File: src/rtl/pebble_pkg.sv
// Shared types and constants for the pebble core: fetch FSM states,
// instruction width, default PC width and the branch-type opcode.
package pebble_pkg;

  localparam int INSTR_W      = 9;
  localparam int PC_W_DEFAULT = 8;

  // Top two instruction bits of a branch-type instruction; the same encoding
  // carries the done flag back from execute.
  localparam logic [1:0] INSTR_TYPE_BRANCH = 2'b11;

  typedef enum logic [1:0] {
    IDLE = 2'd0,
    RUN  = 2'd1,
    HALT = 2'd2
  } fetch_state_t;

endpackage

File: src/rtl/pc_reg.sv
// Program counter register with load (highest priority), increment and hold.
// Increment wraps silently modulo 2**PC_W.
module pc_reg #(
  parameter int              PC_W      = 8,
  parameter logic [PC_W-1:0] RESET_VAL = '0
) (
  input  logic            clk,
  input  logic            reset,
  input  logic            load,
  input  logic [PC_W-1:0] load_val,
  input  logic            inc,
  output logic [PC_W-1:0] pc
);

  logic [PC_W-1:0] pc_q;
  logic [PC_W-1:0] pc_d;

  always_comb begin
    pc_d = pc_q;
    if (load) begin
      pc_d = load_val;
    end else if (inc) begin
      pc_d = pc_q + PC_W'(1);
    end
  end

  // NOTE: state registers use non-blocking assignment so every flop samples
  // the pre-edge values, independent of process evaluation order.
  always_ff @(posedge clk) begin
    if (reset) begin
      pc_q <= RESET_VAL;
    end else begin
      pc_q <= pc_d;
    end
  end

  assign pc = pc_q;

endmodule

File: src/rtl/fetch_unit.sv
// Instruction fetch stage: start/halt FSM, PC via pc_reg, instruction register
// with one-bubble branch flush. Define FETCH_PERF_CNT_EN to add retired_count.
module fetch_unit
  import pebble_pkg::*;
#(
  parameter int                PC_W       = pebble_pkg::PC_W_DEFAULT,
  parameter logic [PC_W-1:0]   START_ADDR = '0,
  parameter int                INSTR_W    = pebble_pkg::INSTR_W
) (
  input  logic               clk,
  input  logic               reset,
  input  logic               start,
  input  logic               stall,
  input  logic               branch_taken,
  input  logic [PC_W-1:0]    branch_target,
  input  logic               done_in,
  output logic [PC_W-1:0]    imem_addr,
  input  logic [INSTR_W-1:0] imem_data,
  output logic [INSTR_W-1:0] instruction,
  output logic               instr_valid,
  output logic [PC_W-1:0]    pc,
  output logic               running,
  output logic               done
`ifdef FETCH_PERF_CNT_EN
  ,
  output logic [15:0]        retired_count
`endif
);

  fetch_state_t       state_q, state_d;
  logic [INSTR_W-1:0] ir_q, ir_d;
  logic               valid_q, valid_d;

  logic               pc_load;
  logic [PC_W-1:0]    pc_load_val;
  logic               pc_inc;
  logic               start_accept;

  pc_reg #(
    .PC_W      (PC_W),
    .RESET_VAL (START_ADDR)
  ) u_pc_reg (
    .clk      (clk),
    .reset    (reset),
    .load     (pc_load),
    .load_val (pc_load_val),
    .inc      (pc_inc),
    .pc       (pc)
  );

  // NOTE: every signal driven here gets a default first, so no path through
  // the case statement can leave one unassigned and infer a latch.
  always_comb begin
    state_d      = state_q;
    ir_d         = ir_q;
    valid_d      = valid_q;
    pc_load      = 1'b0;
    pc_load_val  = START_ADDR;
    pc_inc       = 1'b0;
    start_accept = 1'b0;

    case (state_q)
      IDLE: begin
        valid_d = 1'b0;
        if (start) begin
          state_d      = RUN;
          pc_load      = 1'b1;
          start_accept = 1'b1;
        end
      end

      RUN: begin
        if (done_in) begin
          state_d = HALT;
          valid_d = 1'b0;
        end else if (start) begin
          pc_load      = 1'b1;
          valid_d      = 1'b0;
          start_accept = 1'b1;
        end else if (branch_taken) begin
          // The word fetched this cycle is wrong-path; drop it.
          pc_load     = 1'b1;
          pc_load_val = branch_target;
          valid_d     = 1'b0;
        end else if (!stall) begin
          ir_d    = imem_data;
          valid_d = 1'b1;
          pc_inc  = 1'b1;
        end
      end

      HALT: begin
        valid_d = 1'b0;
        if (start) begin
          state_d      = RUN;
          pc_load      = 1'b1;
          start_accept = 1'b1;
        end
      end

      default: begin
        state_d = IDLE;
        valid_d = 1'b0;
      end
    endcase
  end

  always_ff @(posedge clk) begin
    if (reset) begin
      state_q <= IDLE;
      ir_q    <= '0;
      valid_q <= 1'b0;
    end else begin
      state_q <= state_d;
      ir_q    <= ir_d;
      valid_q <= valid_d;
    end
  end

  assign imem_addr   = pc;
  assign instruction = ir_q;
  assign instr_valid = valid_q;
  assign running     = (state_q == RUN);
  assign done        = (state_q == HALT);

`ifdef FETCH_PERF_CNT_EN
  logic [15:0] retired_q;

  // An instruction retires when the decoder consumes a valid IR.
  always_ff @(posedge clk) begin
    if (reset || start_accept) begin
      retired_q <= '0;
    end else if (valid_q && !stall && (retired_q != 16'hFFFF)) begin
      retired_q <= retired_q + 16'd1;
    end
  end

  assign retired_count = retired_q;
`endif

endmodule

File: config.mk
export PLATFORM = asap7
export DESIGN_NAME = fetch_unit
export DESIGN_NICKNAME = d
export VERILOG_FILES = /design/src/rtl/pebble_pkg.sv /design/src/rtl/pc_reg.sv /design/src/rtl/fetch_unit.sv
export SDC_FILE = /design/constraint.sdc
export NUM_CORES = 1
export LEC_CHECK = 0
export ABC_CLOCK_PERIOD_IN_PS = 250
export CAP_MARGIN = 20
export CELL_PAD_IN_SITES_DETAIL_PLACEMENT = 2
export CELL_PAD_IN_SITES_GLOBAL_PLACEMENT = 2
export CORE_ASPECT_RATIO = 1.5
export CORE_MARGIN = 0.5
export CORE_UTILIZATION = 36
export CORNER = BC
export CTS_CLUSTER_SIZE = 40
export DETAILED_ROUTE_END_ITERATION = 8
export DONT_BUFFER_PORTS = 1
export PLACE_DENSITY_LB_ADDON = 0.12
export RECOVER_POWER = 100
export SETUP_SLACK_MARGIN = 50.0
export SLEW_MARGIN = 20
export SYNTH_ARGS = -nofsm -noshare
export SYNTH_HDL_FRONTEND = slang
export SYNTH_SLANG_ARGS = --single-unit
File: constraint.sdc
# times in ps, capacitances in fF
create_clock -name clk -period 250 [get_ports clk]
set_input_delay 25 -clock clk [delete_from_list [all_inputs] [get_ports clk]]
set_output_delay 25 -clock clk [all_outputs]
set_load 3 [all_outputs]
==> out/qor.txt, run 1 <==
status -> completed
Synth cell types -> 23
global-route congestion overflow total -> 0
Crit Reg-Reg Startpoint -> state_q[1]
postcts setup bufs -> 0
FP Rows -> 30
Final Hold Fails -> 0
routed vias -> 1179
CP Launch Type -> flop
DR WL/cell -> 1.77 um
Top FF cell, synth -> DFFHQNx1
yosys warns -> 1
post-synthesis sequential area ratio -> 0.363
largest net degree at the start of global routing -> 22
Yosys top cell by area -> DFFHQNx1
total core area -> 43.7 um^2
Hold EP -> instr_valid
Slew Viols, Final -> 0
die area -> 59.2 um^2
pwr/cell area -> 11800 mW/mm^2
FF-to-FF setup slack -> 35 ps
Final Cycle Share -> 0.860
CTS Sinks -> 20
crit-path max FO -> 21
proportion of layout cells with a drive suffix above 1 -> 0.293
RR Endpoint -> u_pc_reg.pc[6]
max reg flops -> 9
clock insertion delay at the later pin of the skew report -> 36 ps
total wire length -> 353 um
port bufs -> 0
# diodes -> 0
Hold Path Class -> in -> reg
chip width -> 6.45 um
CTS tree -> done
Worst Tran Pin Value -> 65.2 ps
Residual DRC -> 0
Synth Register Bits -> 20
largest cells by area after synthesis -> DFFHQNx1, NAND2x1, OA211x2
Post-Syn Area -> 16.1 um^2
crit path DAT -> 247 ps
slew margin rel. -> 0.796
max cap viols -> 0
crit end category -> flop
min cycle time layout -> 215 ps
Synthesized Nets -> 157
Num CTS Buffers -> 3
placer congestion estimate -> 0.531
synthesized area per cell -> 0.120 um^2
DR pass1 iterations -> 3
first-pass GRT wire length -> 550 um
Initial Util -> 0.367
Final Setup Violations -> 0
die height -> 9.18 um
All-Layer GR Usage -> 0.0735
Worst Reg2Reg Path Length in Cells -> 6
Final #Nets -> 164
Area Growth Syn to Fin -> 13.8%
clk slew on worst S/H paths -> 29 ps
top cell type's share of synthesized area -> 0.363
WP data required -> 282 ps
post-route setup TNS -> 0 ps
clk root buf -> BUFx2
Clock Skew -> 3.95 ps
Detail Route Antenna Nets -> 0
RSZ-0062 raised after global routing -> false
fin area -> 18.3 um^2
Post-DP Area -> 16.7 um^2
asr flop ratio synth -> 0
DP Wirelength -> 253 um
Post-Synthesis Cells -> 134
CP Class -> reg -> reg
Longest Clk Path Bufs -> 2
hold path cells -> 3
Worst IR Drop VDD -> 4080 uV
H-tree levels -> 1
Leak -> 9.90 nW
vias per cell -> 5.90
hold_sp -> stall
Peak Freq -> 4650 MHz
Iter 0 DRT Violations -> 19
vias in the first global route -> 1277
IO Pins -> 51
[area by class of cell]
class                   instances  area (um^2)
flip-flops and latches         20         5.83
repair buffers                 18         1.31
fillers                       287         25.5
well taps                      60         1.75
clock buffers                   3        0.219
multi-input cells              74         8.03
clock inverters                 1       0.0729
inverters                      24         1.05
[synth_stat cells, types with 3 or more instances]
master    count
AND2x2        3
AO21x1        3
AO22x1        3
AO32x1        4
AOI221x1      3
BUFx2        14
DFFHQNx1     20
INVx1        24
NAND2x1      20
OA211x2      11
OAI21x1       4
OR2x2         3
OR3x1         6
OR4x1         3
[worst max-delay path by stage]
stage / start / end / slack (ps) / depth (start not counted)
CTS: state_q[1] / u_pc_reg.pc[6] / 55 / 6
global route: state_q[1] / u_pc_reg.pc[6] / 30 / 6
global placement: state_q[1] / u_pc_reg.pc[6] / 46 / 6
floorplan: state_q[0] / u_pc_reg.pc[5] / 71 / 6
detailed placement: state_q[1] / u_pc_reg.pc[6] / 44 / 6
finish: state_q[1] / u_pc_reg.pc[6] / 35 / 6
[power breakdown]
part	total, mW	switching, mW	leakage, nW	internal [mW]
Sequential	0.126	0.00291	3.29	0.123
Combinational	0.0296	0.0178	6.43	0.0118
Clock	0.0603	0.0416	0.179	0.0187
[placed cells by master (no fill, tap or decap), drive strengths merged, types with 3 or more instances in the layout]
cell / instances
OR4: 3
OA211: 11
OAI21: 4
AO22: 3
AOI221: 3
NAND2: 20
OR2: 3
BUF: 21
AO21: 3
AND2: 3
INV: 25
AO32: 4
OR3: 6
DFFHQN: 20
[cell families (layout without fill, tap and decap cells)]
family	Yosys count	in the layout	share of synthesized area
compound gates	33	33	0.266
flops	20	20	0.363
buf+inv	40	46	0.140
simple gates	41	41	0.231
[through the flow]
step | utilization | power, mW | setup WS [ps] | std cells | hold WS, ps
after CTS | 0.418 | 0.218 | 55.3 | 200 | 1.08
after floorplan | - | 0.153 | 71.2 | 134 | 28.0
after global placement | 0.382 | 0.152 | 46.4 | 179 | 20.6
after global routing | 0.418 | 0.223 | 29.8 | 200 | 1.95
after detailed placement | 0.382 | 0.153 | 43.8 | 179 | 20.7
final | 0.418 | 0.216 | 34.9 | 200 | 1.92
[timing repair]
item | CTS | global route
hold endpoints to repair | 16 | 0
endpoints found under the setup margin | 1 | 3
hold buffers | 17 | 0
gates resized for setup | 2 | 1
[layer usage]
layer / vias up / global-route usage / wire length [um]
M2: 610 / 0.127 / 120
M6: 0 / 0 / 0
M7: - / 0 / 0
M4: 40 / 0.0228 / 22
M5: 0 / 0.0333 / 19
M1: 460 / - / -
M3: 69 / 0.168 / 190
[critical path, stage by stage (launching register included)]
cell      delay [ps]
DFFHQNx1          50
INVx1             18
OR4x1             46
BUFx2             44
OR2x2             26
NAND2x1           10
AOI221x1          14
Power figures use the tool's default switching activity.
==> run 2: changes to the inputs <==
--- a/config.mk
+++ b/config.mk
@@ -22,4 +22,6 @@
 export SLEW_MARGIN = 20
 export SYNTH_ARGS = -nofsm -noshare
 export SYNTH_HDL_FRONTEND = slang
+export SYNTH_HIERARCHICAL = 1
+export SYNTH_MINIMUM_KEEP_SIZE = 0
 export SYNTH_SLANG_ARGS = --single-unit
==> constraint.sdc (replaced) <==
# times in ps, capacitances in fF
create_clock -name clk -period 250 [get_ports clk]
set_input_delay 12.5 -clock clk [delete_from_list [all_inputs] [get_ports clk]]
set_output_delay 12.5 -clock clk [all_outputs]
set_load 3 [all_outputs]
==> run 2 against run 1 <==
Sequential power about the same. Critical endpoint is now u_pc_reg/pc[1]. Worst setup slack better by 2.9 ps. Clock power decreased by 1%. Critical path type unchanged. Critical path depth is 1 higher.
==> out/qor.txt, run 2 <==
commonest non-fill, non-tap cells in the layout -> INVx1, BUFx2, DFFHQNx1 (unchanged)
CTS Sinks -> 20 (unchanged)
crit end category -> flop (unchanged)
CP Launch Type -> flop (unchanged)
port bufs -> 0 (unchanged)
RR Endpoint -> u_pc_reg/pc[1] (was u_pc_reg.pc[6])
die height -> 9.34 um (was 9.18 um)
Residual DRC -> 0 (unchanged)
top cell type's share of synthesized area -> 0.349 (was 0.363)
All-Layer GR Usage -> 0.0747 (was 0.0735)
clock insertion delay at the later pin of the skew report -> 35 ps (was 36 ps)
Post-DP Area -> 17.7 um^2 (was 16.7 um^2)
vias per cell -> 5.74 (was 5.90)
largest cells by area after synthesis -> DFFHQNx1, AND2x2, INVx1 (was DFFHQNx1, NAND2x1, OA211x2)
proportion of layout cells with a drive suffix above 1 -> 0.408 (was 0.293)
total wire length -> 369 um (was 353 um)
Hold EP -> state_q[0] (was instr_valid)
FF-to-FF setup slack -> 38 ps (was 35 ps)
total core area -> 44.6 um^2 (was 43.7 um^2)
final std cells w/o fill -> 212 (was 200)
status -> completed (unchanged)
Final Setup Violations -> 0 (unchanged)
Crit Reg-Reg Startpoint -> state_q[0] (was state_q[1])
pre-CTS setup slack -> 44.1 ps (was 43.8 ps)
Yosys top cell by area -> DFFHQNx1 (unchanged)
Top FF cell, synth -> DFFHQNx1 (unchanged)
Synth cell types -> 27 (was 23)
Worst IR Drop VDD -> 3450 uV (was 4080 uV)
min cycle time layout -> 212 ps (was 215 ps)
Iter 0 DRT Violations -> 8 (was 19)
first-pass GRT wire length -> 575 um (was 550 um)
Final Hold Fails -> 0 (unchanged)
Peak Freq -> 4710 MHz (was 4650 MHz)
most common cell after layout, fill and taps aside -> INVx1 (unchanged)
Hold Path Class -> in -> reg (unchanged)
hold_sp -> reset (was stall)
Final #Nets -> 176 (was 164)
Synthesized Nets -> 164 (was 157)
max reg flops -> 9 (unchanged)
largest net degree at the start of global routing -> 14 (was 22)
asr flop ratio synth -> 0 (unchanged)
Longest Clk Path Bufs -> 2 (unchanged)
die area -> 61.3 um^2 (was 59.2 um^2)
clk root buf -> BUFx2 (unchanged)
# diodes -> 0 (unchanged)
Slew Viols, Final -> 0 (unchanged)
pwr/cell area -> 11200 mW/mm^2 (was 11800 mW/mm^2)
max cap viols -> 0 (unchanged)
PnR worst setup slack -> 37.9 ps (was 34.9 ps)
FILL cells -> 308 (was 287)
Num CTS Buffers -> 3 (unchanged)
post-route setup TNS -> 0 ps (unchanged)
Synth Register Bits -> 20 (unchanged)
synthesized area per cell -> 0.118 um^2 (was 0.120 um^2)
chip width -> 6.56 um (was 6.45 um)
area of the multi-input gates -> 8.62 um^2 (was 8.03 um^2)
DR pass1 iterations -> 2 (was 3)
global-route congestion overflow total -> 0 (unchanged)
slew margin rel. -> 0.796 (about the same)
Leak -> 11.6 nW (was 9.90 nW)
post-synthesis sequential area ratio -> 0.349 (was 0.363)
WP data required -> 279 ps (was 282 ps)
postcts setup bufs -> 0 (unchanged)
routed vias -> 1217 (was 1179)
Post-Syn Area -> 16.7 um^2 (was 16.1 um^2)
clk slew on worst S/H paths -> 26 ps (was 29 ps)
Util after Layout -> 0.429 (was 0.418)
Clock Skew -> 3.64 ps (was 3.95 ps)
register area -> 5.83 um^2 (unchanged)
Detail Route Antenna Nets -> 0 (unchanged)
crit path DAT -> 241 ps (was 247 ps)
CTS tree -> done (unchanged)
IO Pins -> 51 (unchanged)
Worst Tran Pin Value -> 65.2 ps (about the same)
H-tree levels -> 1 (unchanged)
RSZ-0062 raised after global routing -> false (unchanged)
Post-Synthesis Cells -> 141 (was 134)
vias in the first global route -> 1295 (was 1277)
FP Rows -> 30 (unchanged)
WHS -> 0.754 ps (was 1.92 ps)
placer congestion estimate -> 0.497 (was 0.531)
fin area -> 19.2 um^2 (was 18.3 um^2)
Final Cycle Share -> 0.849 (was 0.860)
count leader, synth -> INVx1 (unchanged)
Area Growth Syn to Fin -> 14.8% (was 13.8%)
Worst Reg2Reg Path Length in Cells -> 7 (was 6)
Initial Util -> 0.374 (was 0.367)
dpl cells -> 191 (was 179)
Post-synth top cells -> INVx1, DFFHQNx1, AND2x2, BUFx2, OR4x1 (was INVx1, DFFHQNx1, NAND2x1, BUFx2, OA211x2)
crit-path max FO -> 11 (was 21)
yosys warns -> 33 (was 1)
CP Class -> reg -> reg (unchanged)
hold path cells -> 2 (was 3)
DP Wirelength -> 284 um (was 253 um)
DR WL/cell -> 1.74 um (was 1.77 um)
Tot Pwr -> 0.215 mW (was 0.216 mW)
[run 2: cell types whose count changed after synthesis, moves of 3 or more]
cell	before	now
AOI221x1	3	0
AND3x1	2	6
NOR2x1	1	4
BUFx2	14	11
AND2x2	3	14
OR4x1	3	11
INVx1	24	27
NAND2x1	20	4
OAI21x1	4	0
OA21x2	0	4
[run 2: area by class of cell]
type	count	area share
clock inverter	1	0.00381
inverter	27	0.0624
multi-input combinational	81	0.450
tap	60	0.0913
timing repair buffer	20	0.0769
clock buffer	3	0.0114
sequential	20	0.304
[run 2: report_power, final]
part / internal (mW) / switching, mW
sequential: 0.123 / 0.00246
combinational: 0.0123 / 0.0175
clock: 0.0187 / 0.0409
[run 2: worst max path at each step]
stage	startpoint	endpoint	cells after the start
global placement	done_in	u_pc_reg/pc[4]	6
CTS	state_q[1]	u_pc_reg/pc[4]	6
floorplan	state_q[0]	u_pc_reg/pc[4]	6
detailed placement	done_in	u_pc_reg/pc[4]	6
finish	state_q[0]	u_pc_reg/pc[1]	7
global route	state_q[0]	u_pc_reg/pc[1]	7
[run 2: layer usage]
metal / GRT usage / vias to the layer above / routed length [um]
M1: - / 489 / -
M3: 0.177 / 61 / 204
M4: 0.0265 / 29 / 24
M5: 0.0252 / 0 / 17
M7: 0 / - / 0
M2: 0.127 / 638 / 123
M6: 0 / 0 / 0
[run 2: cells by family after synthesis]
group,synth area share
buf+inv,0.134
flops,0.349
compound gates,0.166
xor+xnor,0.0297
simple gates,0.321
[run 2: timing repair]
item                                    4_1_cts  5_1_grt
resized for setup                             0        1
endpoints found under the setup margin        0        2
hold buffers                                 13        4
hold endpoints to repair                     10        4
[run 2: critical path, stage by stage, from the launching register on]
cell      delay, ps
DFFHQNx1         56
INVx1            18
AND2x2           24
AO32x1           27
BUFx2            28
OR3x1            26
AOI21x1           9
BUFx2            14
==> run 3: changes to the inputs <==
--- a/config.mk
+++ b/config.mk
@@ -5,13 +5,13 @@
 export SDC_FILE = /design/constraint.sdc
 export NUM_CORES = 1
 export LEC_CHECK = 0
-export ABC_CLOCK_PERIOD_IN_PS = 250
+export ABC_CLOCK_PERIOD_IN_PS = 182
 export CAP_MARGIN = 20
 export CELL_PAD_IN_SITES_DETAIL_PLACEMENT = 2
 export CELL_PAD_IN_SITES_GLOBAL_PLACEMENT = 2
 export CORE_ASPECT_RATIO = 1.5
 export CORE_MARGIN = 0.5
-export CORE_UTILIZATION = 36
+export CORE_UTILIZATION = 33
 export CORNER = BC
 export CTS_CLUSTER_SIZE = 40
 export DETAILED_ROUTE_END_ITERATION = 8
==> constraint.sdc (replaced) <==
# times in ps, capacitances in fF
create_clock -name clk -period 182 [get_ports clk]
set_input_delay 9.1 -clock clk [delete_from_list [all_inputs] [get_ports clk]]
set_output_delay 9.1 -clock clk [all_outputs]
set_load 3 [all_outputs]
==> run 3 against run 2 <==
The flow now finishes with violations (hold timing). Sequential share of layout area down 4.2 points. Fmax up 22%. Count of clock-buffer cells in the layout up 1. Global-route usage up 1.2 points. Sequential cell count unchanged. Critical path depth unchanged. Final cell count up 15%. Largest cell class unchanged. Die area up 7.9%. Utilization up 2.1 points. Highest routed layer unchanged.
==> out/qor.txt, run 3 (synthesized netlist as in run 2, its figures left out) <==
status -> complete, but fails checks (was completed)
failing checks -> hold timing
# diodes -> 0 (unchanged)
Logic pwr share -> 0.203 (was 0.139)
total wire length -> 447 um (was 369 um)
Tot Pwr -> 0.330 mW (was 0.215 mW)
crit end category -> flop (unchanged)
commonest non-fill, non-tap cells in the layout -> BUFx2, INVx1, DFFHQNx1 (was INVx1, BUFx2, DFFHQNx1)
most common cell after layout, fill and taps aside -> BUFx2 (was INVx1)
FF-to-FF setup slack -> 8 ps (was 38 ps)
Worst Reg2Reg Path Length in Cells -> 7 (unchanged)
RSZ-0062 raised after global routing -> true (was false)
clk root buf -> BUFx2 (unchanged)
Residual DRC -> 0 (unchanged)
IO Pins -> 51 (unchanged)
die height -> 9.71 um (was 9.34 um)
Crit Reg-Reg Startpoint -> state_q[0] (unchanged)
first-pass GRT wire length -> 687 um (was 575 um)
pwr/cell area -> 14800 mW/mm^2 (was 11200 mW/mm^2)
Hold EP -> u_pc_reg/pc[5] (was state_q[0])
Final Cycle Share -> 0.957 (was 0.849)
Worst Tran Pin Value -> 52.4 ps (was 65.2 ps)
CTS Sinks -> 20 (unchanged)
proportion of layout cells with a drive suffix above 1 -> 0.536 (was 0.408)
Clk pwr share -> 0.278 (about the same)
All-Layer GR Usage -> 0.0866 (was 0.0747)
clk slew on worst S/H paths -> 28 ps (was 26 ps)
Cell Int Power -> 0.240 mW (was 0.154 mW)
Num CTS Buffers -> 3 (unchanged)
die area -> 66.1 um^2 (was 61.3 um^2)
Peak Freq -> 5740 MHz (was 4710 MHz)
final std cells w/o fill -> 243 (was 212)
register share of total power -> 0.519 (was 0.583)
Detail Route Antenna Nets -> 0 (unchanged)
DR pass1 iterations -> 2 (unchanged)
CP Class -> reg -> reg (unchanged)
Worst IR Drop VDD -> 5660 uV (was 3450 uV)
placer congestion estimate -> 0.514 (was 0.497)
register area -> 5.85 um^2 (was 5.83 um^2)
clock insertion delay at the later pin of the skew report -> 35 ps (about the same)
routed vias -> 1385 (was 1217)
DP Wirelength -> 305 um (was 284 um)
chip width -> 6.81 um (was 6.56 um)
FILL cells -> 351 (was 308)
Slew Viols, Final -> 0 (unchanged)
slew margin rel. -> 0.836 (was 0.796)
H-tree levels -> 1 (unchanged)
Longest Clk Path Bufs -> 2 (unchanged)
Psw -> 0.0898 mW (was 0.0609 mW)
WP data required -> 210 ps (was 279 ps)
vias in the first global route -> 1475 (was 1295)
max reg flops -> 9 (unchanged)
area of the multi-input gates -> 8.81 um^2 (was 8.62 um^2)
WHS -> -36.9 ps (was 0.754 ps)
Sw Share -> 0.272 (was 0.284)
CP Launch Type -> flop (unchanged)
min cycle time layout -> 174 ps (was 212 ps)
hold_sp -> reset (unchanged)
Final #Nets -> 203 (was 176)
total core area -> 49.5 um^2 (was 44.6 um^2)
port bufs -> 0 (unchanged)
global-route congestion overflow total -> 0 (unchanged)
largest net degree at the start of global routing -> 14 (unchanged)
FP Rows -> 32 (was 30)
vias per cell -> 5.70 (was 5.74)
Leak -> 14.5 nW (was 11.6 nW)
Final Setup Violations -> 0 (unchanged)
Final Hold Fails -> 7 (was 0)
RR Endpoint -> u_pc_reg/pc[0] (was u_pc_reg/pc[1])
dpl cells -> 205 (was 191)
Clock Skew -> 2.16 ps (was 3.64 ps)
post-route setup TNS -> 0 ps (unchanged)
Iter 0 DRT Violations -> 20 (was 8)
max cap viols -> 0 (unchanged)
Area Growth Syn to Fin -> 33.4% (was 14.8%)
crit-path max FO -> 8 (was 11)
CTS tree -> done (unchanged)
hold path cells -> 1 (was 2)
Initial Util -> 0.338 (was 0.374)
crit path DAT -> 202 ps (was 241 ps)
DR WL/cell -> 1.84 um (was 1.74 um)
Hold Path Class -> in -> reg (unchanged)
run 3: changes by cell type in the layout (fill, tap and decap cells not counted), sizes merged:
cell	delta
BUF	+28
INV	-1
run 3: final cells by class:
class | instances | share of cell area
Clock buffer | 4 | 0.0151
Inverter | 27 | 0.0576
Timing Repair Buffer | 47 | 0.185
Sequential cell | 20 | 0.263
Multi-Input combinational cell | 81 | 0.396
Tap cell | 64 | 0.0838
run 3: worst max-delay path by stage:
stage / startpoint / cells past startpoint / to / slack (ps)
after CTS: state_q[0] / 7 / u_pc_reg/pc[1] / 10
after floorplan: state_q[0] / 6 / u_pc_reg/pc[4] / -17
final: state_q[0] / 7 / u_pc_reg/pc[0] / 8
after global placement: state_q[0] / 6 / u_pc_reg/pc[4] / 8
after detailed placement: state_q[0] / 6 / u_pc_reg/pc[4] / 7
after global routing: state_q[0] / 7 / u_pc_reg/pc[0] / 3
run 3: per-stage QoR:
step / hold WS (ps) / cell area (um^2) / worst slack (ps) / util
finish: -36.9 / 22.3 / 7.91 / 0.450
global route: -38.2 / 22.3 / 2.97 / 0.450
CTS: -36.7 / 21.9 / 10.2 / 0.442
detailed placement: 4.37 / 18.7 / 6.99 / 0.378
global placement: 4.31 / 18.7 / 7.89 / 0.378
floorplan: 3.83 / 16.9 / -16.8 / -
run 3: routing by layer:
metal  track usage  up-vias  wire length, um
M3           0.196       75              254
M4          0.0228       33               28
M1               -      542                -
M6               0        0                0
M5          0.0369        0               21
M7               0        -                0
M2           0.159      735              141
run 3: power by group through the flow:
stage / clock network [mW] / logic (mW) / registers, mW
3_5_place_dp: 0 / 0.0396 / 0.178
2_1_floorplan: 0 / 0.0335 / 0.179
6_report: 0.0917 / 0.0671 / 0.171
5_1_grt: 0.0963 / 0.0697 / 0.171
3_3_place_gp: 0 / 0.0392 / 0.177
4_1_cts: 0.0932 / 0.0624 / 0.171
run 3: worst max-delay path, stage by stage, from the launching register on:
cell,delay (ps)
DFFHQNx2,52
INVx2,10
BUFx2,16
AND5x2,31
AND2x2,17
AND2x2,14
AO21x1,11
AND2x2,14
run 3: what timing repair did:
action,CTS,global route
pin swaps,4,4
gates cloned,0,0
endpoints found under the hold margin,19,7
resized for setup,10,12
hold buffers,20,1
setup buffers,10,3
endpoints found under the setup margin,22,25
